### src/rtl/mux2_rr_arbiter.sv
// Two-requester packet-aware round-robin arbiter driving a shared 2:1 mux
// into a single registered output stage, with max-packet-length truncation.
module mux2_rr_arbiter #(
  parameter int unsigned WIDTH     = 32,
  parameter int unsigned MAX_BEATS = 16
) (
  input  logic             clk,
  input  logic             rst,
  input  logic             in0_valid,
  output logic             in0_ready,
  input  logic [WIDTH-1:0] in0_data,
  input  logic             in0_last,
  input  logic             in1_valid,
  output logic             in1_ready,
  input  logic [WIDTH-1:0] in1_data,
  input  logic             in1_last,
  output logic             out_valid,
  input  logic             out_ready,
  output logic [WIDTH-1:0] out_data,
  output logic             out_last,
  output logic             out_src,
  output logic             trunc_err
);

  localparam int unsigned    CNT_W    = (MAX_BEATS > 2) ? $clog2(MAX_BEATS) : 1;
  localparam logic [CNT_W-1:0] CNT_LAST = CNT_W'(MAX_BEATS - 1);

  typedef enum logic [1:0] {
    IDLE  = 2'd0,
    LOCK0 = 2'd1,
    LOCK1 = 2'd2
  } state_e;

  state_e             state_q, state_d;
  logic               ptr_q, ptr_d;
  logic [CNT_W-1:0]   beat_cnt_q, beat_cnt_d;
  logic               out_valid_q, out_valid_d;
  logic [WIDTH-1:0]   out_data_q, out_data_d;
  logic               out_last_q, out_last_d;
  logic               out_src_q, out_src_d;
  logic               trunc_err_q, trunc_err_d;

  logic               gnt_vld;
  logic               gnt_sel;
  logic               sel_valid;
  logic [WIDTH-1:0]   sel_data;
  logic               sel_last;
  logic               load;
  logic               gnt_ready;
  logic               accept;
  logic               at_max;
  logic               eop;

  // Grant: a lock pins the select; in IDLE the grant is combinational so
  // packet boundaries cost no dead cycle.
  always_comb begin
    gnt_vld = 1'b0;
    gnt_sel = 1'b0;
    case (state_q)
      LOCK0: begin
        gnt_vld = 1'b1;
        gnt_sel = 1'b0;
      end
      LOCK1: begin
        gnt_vld = 1'b1;
        gnt_sel = 1'b1;
      end
      default: begin
        if (in0_valid && in1_valid) begin
          gnt_vld = 1'b1;
          gnt_sel = ptr_q;
        end else if (in0_valid) begin
          gnt_vld = 1'b1;
          gnt_sel = 1'b0;
        end else if (in1_valid) begin
          gnt_vld = 1'b1;
          gnt_sel = 1'b1;
        end
      end
    endcase
  end

  // Shared 2:1 datapath mux steered by the grant.
  assign sel_valid = gnt_sel ? in1_valid : in0_valid;
  assign sel_data  = gnt_sel ? in1_data  : in0_data;
  assign sel_last  = gnt_sel ? in1_last  : in0_last;

  assign load      = !out_valid_q || out_ready;
  assign gnt_ready = gnt_vld && load && !rst;
  assign in0_ready = gnt_ready && !gnt_sel;
  assign in1_ready = gnt_ready && gnt_sel;
  assign accept    = gnt_ready && sel_valid;
  assign at_max    = (beat_cnt_q == CNT_LAST);
  assign eop       = sel_last || at_max;

  // Next-state: lock/pointer/counter sequencing and output-stage load.
  always_comb begin
    state_d     = state_q;
    ptr_d       = ptr_q;
    beat_cnt_d  = beat_cnt_q;
    out_valid_d = out_valid_q;
    out_data_d  = out_data_q;
    out_last_d  = out_last_q;
    out_src_d   = out_src_q;
    trunc_err_d = 1'b0;
    if (accept) begin
      out_valid_d = 1'b1;
      out_data_d  = sel_data;
      out_src_d   = gnt_sel;
      if (eop) begin
        state_d     = IDLE;
        ptr_d       = ~gnt_sel;
        beat_cnt_d  = '0;
        out_last_d  = 1'b1;
        trunc_err_d = !sel_last;
      end else begin
        state_d    = gnt_sel ? LOCK1 : LOCK0;
        beat_cnt_d = beat_cnt_q + CNT_W'(1);
        out_last_d = 1'b0;
      end
    end else if (load) begin
      out_valid_d = 1'b0;
    end
  end

  always_ff @(posedge clk) begin
    if (rst) begin
      state_q     <= IDLE;
      ptr_q       <= 1'b0;
      beat_cnt_q  <= '0;
      out_valid_q <= 1'b0;
      out_data_q  <= '0;
      out_last_q  <= 1'b0;
      out_src_q   <= 1'b0;
      trunc_err_q <= 1'b0;
    end else begin
      state_q     <= state_d;
      ptr_q       <= ptr_d;
      beat_cnt_q  <= beat_cnt_d;
      out_valid_q <= out_valid_d;
      out_data_q  <= out_data_d;
      out_last_q  <= out_last_d;
      out_src_q   <= out_src_d;
      trunc_err_q <= trunc_err_d;
    end
  end

  assign out_valid = out_valid_q;
  assign out_data  = out_data_q;
  assign out_last  = out_last_q;
  assign out_src   = out_src_q;
  assign trunc_err = trunc_err_q;

endmodule

### config.mk
export PLATFORM = asap7
export DESIGN_NAME = mux2_rr_arbiter
export DESIGN_NICKNAME = d
export VERILOG_FILES = /design/src/rtl/mux2_rr_arbiter.sv
export SDC_FILE = /design/constraint.sdc
export NUM_CORES = 1
export LEC_CHECK = 0
export ABC_AREA = 0
export BUFFER_PORTS_ARGS = -buffer_cell BUFx2_ASAP7_75t_R
export CORE_ASPECT_RATIO = 0.6
export CORE_MARGIN = 1
export CORE_UTILIZATION = 51
export CORNER = WC
export DETAILED_ROUTE_END_ITERATION = 16
export HOLD_SLACK_MARGIN = 3.0
export PLACE_DENSITY = 0.81
export SLEW_MARGIN = 30
export SYNTH_ARGS = -nofsm -noshare
export SYNTH_HDL_FRONTEND = slang
export SYNTH_SLANG_ARGS = --single-unit
### constraint.sdc
# times in ps, capacitances in fF
create_clock -name clk -period 478 [get_ports clk]
set_clock_uncertainty 20 [all_clocks]
set_input_delay 23.9 -clock clk [delete_from_list [all_inputs] [get_ports clk]]
set_output_delay 23.9 -clock clk [all_outputs]
set_load 3 [all_outputs]
==> results by group, run 1 <==
Min path
  • Min-Delay Path Depth: 3
  • Hold_sp: in0_data[19]
  • Hold WC Path Type: in -> reg

Synth
  • Seq cells post-synth: between 40 and 50
  • Synth area leader: DFFHQNx1
  • Top_reg_cell synth: DFFHQNx1
  • Avg Cell Area, Syn: 0.113 um2
  • Yosys cell types: 26
  • Post-Syn Area: 36.8 um2
  • Most common cell in the synthesized netlist: BUFx2
  • Synth cell count leaders: BUFx2 (51), INVx1 (44), DFFHQNx1 (43)
  • Top cells by area, synth: DFFHQNx1 (34%), OA211x2 (11%), BUFx2 (10%)
  • Cells after Synth: 325
  • Synth Net Count: 396
  • Synth warnings: 1
  • Post-synth ARST share: 0
  • Top cell type's share of synthesized area: 0.340
  • Seq/Total Area, Yosys: 0.340

CTS
  • Clk Latency, worst-skew pair: 80 ps
  • Clk buf depth: 2
  • Clock sinks: 43
  • CTS buffer count: 5
  • Clk slew on worst S/H paths: about 35 ps
  • Clock root buffer: BUFx4
  • TritonCTS clock tree: built
  • H-Tree Level Count: 2

Timing
  • Fmax: 2130 MHz
  • Period utilization: 0.981
  • Slew Viols, Final: 0
  • Slew headroom: 0.608
  • Slew of the pin with the lowest slew margin: 126 ps
  • Minimum clock period: 469 ps
  • Final-report setup violation count: 0
  • RSZ-0062 raised after global routing: no
  • Final hold vios: 0
  • TNS Setup: 0 ps

Power and ir drop
  • Maximum VDD drop: 2180 uV
  • Part of the power in registers: 0.467
  • Power share of the clock group: 0.201
  • Power Internal: 0.146 mW
  • Sw Ratio: 0.299
  • Net Switching: around 0.063 mW
  • PD cells: around 4500 nW/um2
  • Comb power frac: 0.332
  • Leak Pwr: 564 nW

Critical path
  • Crit path kind: reg -> out
  • Worst Path Max Fanout: 33
  • Crit path from: state_q[1]
  • Worst Path Required: 434 ps
  • Worst R2R Start: out_valid
  • CP arrival: 425 ps
  • CP Launch Type: flop
  • FF-to-FF path depth: 5
  • Nature of the critical path endpoint: output port

Placement
  • DP Cell Count: 436
  • Port buffer count: roughly 110
  • Dpl hpwl: 576 um
  • RePlAce Congestion: 0.535

Route
  • DRC: 0
  • ANT nets after route: 0
  • Drt total wl: approximately 810 um
  • Post-DR vias/cell: approximately 6.5
  • M4 wire len: roughly 110 um
  • Drt initial violations: 50
  • Initial DRT Pass Iterations: 4
  • Wl on M2: 300 um
  • M3 WL: 351 um
  • Vias: 3,124
  • Routed length per instance: between 1.5 and 2 um

Die
  • Width of the die: 13.0 um
  • Core ar.: 70.7 um2
  • Die height: 8.58 um
  • Die ar.: 111 um2
  • Num ports: 109
  • Initial Util: 0.521
  • FP Rows: 24

Run
  • Max Cap Viol: 0

Layout
  • Fin cells: slightly below 500
  • Share of post-route cells with drive strength above 1: 0.516
  • Diode count: 0
  • Fin nets: 507
  • # fillers: roughly 360
  • Seq. cell area: 12.5 um2
  • Synthesis-to-layout area growth: 26.3%
  • Area of the multi-input gates: between 15 and 20 um2

Global routing
  • Largest net degree at the start of global routing: 34
  • Grt ovf: 0
  • Vias in the first global route: 2,989
  • First-pass GRT wire length: 1.30 mm
  • GR Util All Layers: 0.0873

Outcome
  • Outcome: complete, no violations
## cell families (layout without fill, tap and decap cells)
logic type,Yosys count,after routing,share of synthesized area
AO/OA/AOI/OAI,87,87,0.250
XOR/XNOR,1,1,0.00435
buffers and inverters,99,210,0.167
flip-flops,43,43,0.340
AND/OR/NAND/NOR,95,95,0.238
## through the flow
step	utilization	power [mW]	instance area (um2)	setup WS (ps)	hold WS, ps
3_5_place_dp	0.604	0.166	42.7	51.9	35.4
5_1_grt	0.658	0.216	46.5	1.16	5.19
6_report	0.658	0.210	46.5	8.94	6.39
3_3_place_gp	0.604	0.165	42.7	59.0	34.4
2_1_floorplan	-	0.153	36.8	65.9	-4.78
4_1_cts	0.656	0.211	46.3	1.86	5.09
## path summary, 6_finish.rpt
check	endpoint	slack, ps
max	in1_ready	9
min	out_data[19]	6
max reg2reg	beat_cnt_q[2]	55
min reg2reg	out_last	82
## critical path, cell delays in order, from the launching register on
cell,delay [ps]
DFFHQNx1,89
INVx1,32
AO21x2,57
BUFx10,53
AND2x2,44
AND2x2,33
BUFx2,36
## final cells by class
class | count | area share
Inverter | 44 | 0.0414
Multi-Input combinational cell | 183 | 0.390
Clock inverter | 1 | 0.00157
Clock buffer | 6 | 0.0125
Sequential cell | 43 | 0.270
Timing Repair Buffer | 159 | 0.255
Tap cell | 48 | 0.0301
## state kept, by name (all words and copies together) (netlist names)
register    flops
out_data       32
beat_cnt_q      4
state_q         2
out_last        1
out_src         1
out_valid       1
ptr_q           1
trunc_err       1
## layer usage
metal | GRT usage | share of wire | vias to the layer above
M5 | 0.0325 | 0.058 | 0
M2 | 0.195 | 0.37 | 1565
M4 | 0.0407 | 0.14 | 61
M6 | 0 | 0 | 0
M7 | 0 | 0 | -
M3 | 0.160 | 0.43 | 223
M1 | - | - | 1275
## power by group through the flow
stage	Combinational, mW	Sequential (mW)	Clock [mW]
detailed placement	0.0644	0.101	0
floorplan	0.0527	0.101	0
global route	0.0728	0.0983	0.0452
global placement	0.0639	0.101	0
CTS	0.0692	0.0980	0.0433
finish	0.0696	0.0980	0.0422
## placed cells by master (no fill, tap or decap), types with 3 or more instances in the layout
cell      instances
NOR2x1            4
OA21x2            7
OA211x2          35
DFFHQNx1         43
AND3x1           36
BUFx4             5
NAND2x1          34
AND4x1            3
BUFx3             4
AO21x1           36
BUFx2           154
OR2x2             3
AOI21x1           3
INVx1            44
AND2x2            8
## timing repair
action / in CTS / in global routing
setup buffers: 0 / 1
hold endpoints to repair: 37 / 0
resized for setup: 5 / 2
hold buffers: 40 / 0
endpoints found under the setup margin: 1 / 1
Power figures use the tool's default switching activity.
==> run 2, diff against run 1 <==
Settings changed: REMOVE_ABC_BUFFERS set to 1.
==> results by group, run 2 (synthesized netlist as in run 1, its figures left out) <==
Placement
  • Pre-CTS setup slack: 44.6 ps (was 51.9 ps)
  • DP Cell Count: 434 (was 436)
  • Port buffer count: 108 (unchanged)
  • RePlAce Congestion: 0.531 (was 0.535)
  • DP Area: 42.6 um2 (was 42.7 um2)
  • Dpl hpwl: 622 um (was 576 um)

Critical path
  • CP Buf/Inv Count: 2 (was 3)
  • R2R Setup Slk: 41 ps (was 55 ps)
  • Nature of the critical path endpoint: output port (unchanged)
  • CP arrival: 417 ps (was 425 ps)
  • FF-to-FF path depth: 6 (was 5)
  • Crit path depth: 6 (unchanged)
  • Worst Path Max Fanout: 13 (was 33)
  • CP Launch Type: flop (unchanged)
  • CP Cell Sequence: NAND2x1, AO31x2, BUFx4f, AND2x2, AND2x2, BUFx2 (was INVx1, AO21x2, BUFx10, AND2x2, AND2x2, BUFx2)
  • CP max-delay cell: DFFHQNx1 (unchanged)
  • Most frequent CP cell: AND2x2 (unchanged)
  • CP top delay family: simple AND/OR/NAND/NOR gates (was buffers and inverters)
  • Crit path kind: reg -> out (unchanged)
  • Worst Path Required: 434 ps (about the same)
  • Max incr delay on CP: 89 ps (about the same)

Timing
  • Minimum clock period: 461 ps (was 469 ps)
  • RSZ-0062 raised after global routing: no (unchanged)
  • Fmax: 2170 MHz (was 2130 MHz)
  • Final hold vios: 0 (unchanged)
  • Slew Viols, Final: 0 (unchanged)
  • Period utilization: 0.965 (was 0.981)
  • Minimum hold slack: 13.1 ps (was 6.39 ps)
  • Final WS setup: 17.0 ps (was 8.94 ps)
  • Slew headroom: 0.441 (was 0.608)
  • Final-report setup violation count: 0 (unchanged)
  • Slew of the pin with the lowest slew margin: 179 ps (was 126 ps)
  • TNS Setup: 0 ps (unchanged)

Layout
  • Largest register FFs: 32 (unchanged)
  • Post-route design area: 46.5 um2 (about the same)
  • Final Util: 0.658 (about the same)
  • Most common cell after layout, fill and taps aside: BUFx2 (unchanged)
  • Fin nets: 507 (unchanged)
  • Synthesis-to-layout area growth: 26.2% (was 26.3%)
  • Diode count: 0 (unchanged)
  • Fin cells: 484 (unchanged)
  • Share of post-route cells with drive strength above 1: 0.516 (unchanged)
  • Most frequent cells in the layout: BUFx2 (154), INVx1 (44), DFFHQNx1 (43) (unchanged)

Die
  • Num ports: 109 (unchanged)
  • Core ar.: 70.7 um2 (unchanged)
  • Die ar.: 111 um2 (unchanged)
  • FP Rows: 24 (unchanged)
  • Width of the die: 13.0 um (unchanged)
  • Initial Util: 0.521 (unchanged)
  • Die height: 8.58 um (unchanged)

Power and ir drop
  • Tot Pwr: 0.211 mW (was 0.210 mW)
  • PD cells: 4540 nW/um2 (was 4510 nW/um2)
  • Leak Pwr: 561 nW (was 564 nW)
  • Maximum VDD drop: 2480 uV (was 2180 uV)

CTS
  • TritonCTS clock tree: built (unchanged)
  • CTS buffer count: 5 (unchanged)
  • Clock root buffer: BUFx4 (unchanged)
  • H-Tree Level Count: 2 (unchanged)
  • Clk buf depth: 2 (unchanged)
  • Clock sinks: 43 (unchanged)
  • Clk Latency, worst-skew pair: 81 ps (was 80 ps)
  • Clk slew on worst S/H paths: 38 ps (was 35 ps)

Route
  • Initial DRT Pass Iterations: 3 (was 4)
  • Post-DR vias/cell: 6.57 (was 6.45)
  • Drt total wl: 872 um (was 812 um)
  • Drt initial violations: 55 (was 50)
  • ANT nets after route: 0 (unchanged)
  • DRC: 0 (unchanged)
  • Vias: 3,182 (was 3,124)
  • Routed length per instance: 1.80 um (was 1.68 um)

Run
  • Max Cap Viol: 0 (unchanged)

Outcome
  • Outcome: complete, no violations (unchanged)

Global routing
  • Vias in the first global route: 3,034 (was 2,989)
  • GR Util All Layers: 0.0943 (was 0.0873)
  • First-pass GRT wire length: 1.37 mm (was 1.30 mm)
  • Grt ovf: 0 (unchanged)
  • Largest net degree at the start of global routing: 38 (was 34)

Min path
  • Hold WC Path Type: in -> reg (unchanged)
  • Min-Delay Path Depth: 4 (was 3)
run 2: cell types whose count changed in the layout (fill, tap and decap cells not counted):
cell,change
BUFx10,-1
BUFx4f,+1
BUFx5,+2
BUFx3,-2
run 2: routing by layer:
layer | global-route usage | wire (um)
M6 | 0 | 0
M2 | 0.221 | 327
M4 | 0.0494 | 144
M3 | 0.163 | 358
M7 | 0 | 0
M5 | 0.0314 | 42
run 2: worst paths after layout:
kind | to | startpoint
worst max-delay path | in1_ready | ptr_q
worst min-delay path | out_data[3] | in1_data[3]
worst max register to register | out_data[15] | ptr_q
worst min register to register | out_last | out_last
run 2: tightest hold or removal path, cell delays in order:
cell,delay [ps]
BUFx2,23
AND3x1,21
AO21x1,25
OA211x2,46
run 2: layout make-up:
type / instances / area (um2)
clock buffers: 6 / 0.583
clock inverters: 1 / 0.0729
fillers: 359 / 24.2
inverters: 44 / 1.92
multi-input cells: 183 / 18.1
flip-flops and latches: 43 / 12.5
well taps: 48 / 1.40
repair buffers: 159 / 11.8
run 2: what timing repair did:
item / CTS / global route
hold buffers: 41 / 0
gates resized for setup: 1 / 1
setup buffers: 0 / 2
setup endpoints to repair: 1 / 1
pin swaps: 0 / 1
hold endpoints to repair: 38 / 0
run 2: where the power goes:
group          switching [mW]  leakage (nW)  internal, mW
sequential            0.00500           118        0.0929
combinational          0.0329           433        0.0362
clock                  0.0265          10.3        0.0171
total                  0.0644           561         0.146
==> run 3, diff against run 2 <==
--- a/config.mk
+++ b/config.mk
@@ -7,3 +7,3 @@
 export LEC_CHECK = 0
-export ABC_AREA = 0
+export ABC_AREA = 1
 export BUFFER_PORTS_ARGS = -buffer_cell BUFx2_ASAP7_75t_R
==> constraint.sdc (replaced) <==
# times in ps, capacitances in fF
create_clock -name clk -period 478 [get_ports clk]
set_clock_uncertainty 20 [all_clocks]
set_input_delay 0 -clock clk [delete_from_list [all_inputs] [get_ports clk]]
set_output_delay 0 -clock clk [all_outputs]
set_load 3 [all_outputs]
==> results by group, run 3 <==
Placement
  • Port buffer count: 108 (unchanged)
  • Pre-CTS setup slack: 18.3 ps (was 44.6 ps)
  • DP Area: 47.2 um2 (was 42.6 um2)
  • RePlAce Congestion: 0.545 (was 0.531)
  • Dpl hpwl: 626 um (was 622 um)

Synth
  • Top cell type's share of synthesized area: 0.321 (was 0.340)
  • Cells after Synth: 335 (was 325)
  • Seq cells post-synth: 43 (unchanged)
  • Post-synth ARST share: 0 (unchanged)
  • Top_reg_cell synth: DFFHQNx1 (unchanged)
  • Most common cell in the synthesized netlist: INVx1 (was BUFx2)
  • Yosys cell types: 20 (was 26)
  • Synth warnings: 1 (unchanged)
  • Top cells by area, synth: DFFHQNx1 (32%), OAI21x1 (21%), AOI21x1 (13%) (was DFFHQNx1 (34%), OA211x2 (11%), BUFx2 (10%))
  • Avg Cell Area, Syn: 0.117 um2 (was 0.113 um2)
  • Post-Syn Area: 39.1 um2 (was 36.8 um2)
  • Synth area leader: DFFHQNx1 (unchanged)
  • Synth cell count leaders: INVx1 (79), OAI21x1 (71), NAND2x1 (48) (was BUFx2 (51), INVx1 (44), DFFHQNx1 (43))
  • Seq/Total Area, Yosys: 0.321 (was 0.340)

Route
  • DRC: 0 (unchanged)
  • Post-DR vias/cell: 5.72 (was 6.57)
  • Routed length per instance: 1.59 um (was 1.80 um)
  • Initial DRT Pass Iterations: 4 (was 3)
  • ANT nets after route: 0 (unchanged)
  • Vias: 3,654 (was 3,182)
  • Drt total wl: 1.02 mm (was 872 um)
  • Drt initial violations: 51 (was 55)

Layout
  • Fin nets: 661 (was 507)
  • Share of post-route cells with drive strength above 1: 0.487 (was 0.516)
  • Synthesis-to-layout area growth: 51.2% (was 26.2%)
  • Most frequent cells in the layout: BUFx2 (259), INVx1 (79), OAI21x1 (71) (was BUFx2 (154), INVx1 (44), DFFHQNx1 (43))
  • Final Util: 0.812 (was 0.658)
  • Diode count: 0 (unchanged)
  • Most common cell after layout, fill and taps aside: BUFx2 (unchanged)
  • Largest register FFs: 32 (unchanged)
  • Post-route design area: 59.1 um2 (was 46.5 um2)

Die
  • FP Rows: 24 (unchanged)
  • Die height: 8.78 um (was 8.58 um)
  • Core ar.: 72.8 um2 (was 70.7 um2)
  • Num ports: 109 (unchanged)
  • Width of the die: 13.3 um (was 13.0 um)
  • Die ar.: 117 um2 (was 111 um2)
  • Initial Util: 0.537 (was 0.521)

Critical path
  • CP arrival: 513 ps (was 417 ps)
  • CP max-delay cell: DFFHQNx1 (unchanged)
  • CP top delay family: buffers and inverters (was simple AND/OR/NAND/NOR gates)
  • Max incr delay on CP: 107 ps (was 89 ps)
  • CP Cell Sequence: INVx1, NAND2x1, NAND2x1, OAI21x1, AOI21x1, BUFx3, NAND3x1, AOI21x1, BUFx2 (was NAND2x1, AO31x2, BUFx4f, AND2x2, AND2x2, BUFx2)
  • Worst Path Required: 527 ps (was 434 ps)
  • Crit path kind: reg -> reg (was reg -> out)
  • Nature of the critical path endpoint: flop (was output port)
  • CP Buf/Inv Count: 3 (was 2)
  • Worst Path Max Fanout: 7 (was 13)
  • CP Launch Type: flop (unchanged)

Global routing
  • Vias in the first global route: 3,438 (was 3,034)
  • Largest net degree at the start of global routing: 33 (was 38)
  • First-pass GRT wire length: 1.52 mm (was 1.37 mm)
  • Grt ovf: 0 (unchanged)
  • GR Util All Layers: 0.0988 (was 0.0943)

CTS
  • Clk buf depth: 2 (unchanged)
  • TritonCTS clock tree: built (unchanged)
  • Clk slew on worst S/H paths: 40 ps (was 38 ps)
  • Clock sinks: 43 (unchanged)
  • Setup Buffers After CTS: 0 (unchanged)
  • Clk Latency, worst-skew pair: 82 ps (was 81 ps)
  • Clock root buffer: BUFx4 (unchanged)
  • CTS buffer count: 5 (unchanged)
  • H-Tree Level Count: 2 (unchanged)

Power and ir drop
  • Net Switching: 0.0812 mW (was 0.0644 mW)
  • Part of the power in registers: 0.409 (was 0.464)
  • Power share of the clock group: 0.220 (was 0.207)
  • Sw Ratio: 0.339 (was 0.305)
  • PD cells: 4050 nW/um2 (was 4540 nW/um2)
  • Tot Pwr: 0.240 mW (was 0.211 mW)
  • Power Internal: 0.158 mW (was 0.146 mW)
  • Comb power frac: 0.372 (was 0.329)
  • Maximum VDD drop: 2720 uV (was 2480 uV)
  • Leak Pwr: 711 nW (was 561 nW)

Timing
  • Final hold vios: 0 (unchanged)
  • Period utilization: 0.971 (was 0.965)
  • Slew Viols, Final: 0 (unchanged)
  • Final WS setup: 13.9 ps (was 17.0 ps)
  • Minimum hold slack: 3.27 ps (was 13.1 ps)
  • Slew of the pin with the lowest slew margin: 157 ps (was 179 ps)
  • RSZ-0062 raised after global routing: yes (was no)
  • Final-report setup violation count: 0 (unchanged)
  • Slew headroom: 0.511 (was 0.441)
  • Fmax: 2150 MHz (was 2170 MHz)
  • Minimum clock period: 464 ps (was 461 ps)

Outcome
  • Outcome: complete, no violations (unchanged)

Min path
  • Hold WC Path Type: in -> reg (unchanged)

Run
  • Max Cap Viol: 0 (unchanged)
-- run 3: cell count changes after synthesis, moves of 5 or more --
cell / before / now
AND3x1: 36 / 2
NOR2x1: 4 / 12
INVx1: 44 / 79
OAI21x1: 1 / 71
AND2x2: 8 / 3
NAND2x1: 34 / 48
OA211x2: 35 / 0
AO21x1: 37 / 0
AOI21x1: 3 / 44
BUFx2: 51 / 6
OA21x2: 7 / 2
-- run 3: logic make-up (layout without fill, tap and decap cells) --
group,Yosys count,count (layout),share of synthesized area
AO/OA/AOI/OAI,118,118,0.353
buffers and inverters,101,357,0.150
XOR/XNOR,3,3,0.0123
AND/OR/NAND/NOR,70,70,0.164
flip-flops,43,43,0.321
-- run 3: per-stage QoR --
| step | setup TNS (ps) | cells |
|---|---|---|
| floorplan | -31160 | 316 |
| CTS | 0 | 593 |
| global placement | 0 | 484 |
| finish | 0 | 639 |
| detailed placement | 0 | 484 |
| global route | -8.79 | 639 |
-- run 3: cell type report --
cell class,instances,area (um2)
Clock inverter,2,0.175
Timing Repair Buffer,267,20.0
Fill cell,328,13.7
Tap cell,48,1.40
Sequential cell,43,12.5
Inverter,82,3.63
Multi-Input combinational cell,191,20.7
Clock buffer,6,0.714
-- run 3: worst min-delay path, stage by stage --
cell,delay (ps)
BUFx2,23
BUFx2,29
AOI21x1,15
OAI21x1,19
NAND2x1,26
AOI21x1,18
-- run 3: what timing repair did --
item | 4_1_cts | 5_1_grt
endpoints found under the hold margin | 43 | 33
setup endpoints to repair | 1 | 12
gates resized for setup | 2 | 5
hold buffers | 101 | 44
pin swaps | 0 | 0
-- run 3: worst paths after layout --
kind / startpoint / endpoint / slack [ps] / cells past startpoint
hold / removal: in1_last / out_last / 3 / 6
hold reg to reg: out_data[28] / out_data[28] / 57 / 1
setup / recovery: state_q[0] / ptr_q / 14 / 9
setup reg to reg: state_q[0] / ptr_q / 14 / 9
-- run 3: power groups by stage --
stage / Combinational (mW) / Clock, mW / Sequential [mW]
after floorplan: 0.0534 / 0 / 0.101
after global placement: 0.0686 / 0 / 0.101
after detailed placement: 0.0693 / 0 / 0.101
after CTS: 0.0826 / 0.0529 / 0.0979
after global routing: 0.0935 / 0.0557 / 0.0983
final: 0.0890 / 0.0526 / 0.0979
-- run 3: routing by layer --
metal	GRT usage	part of all wire	vias up	wire [um]
M7	0	0	-	0
M6	0	0	0	0
M5	0.0298	0.051	0	52
M4	0.0493	0.13	52	127
M3	0.191	0.47	215	481
M2	0.212	0.35	1850	353
M1	-	-	1537	-
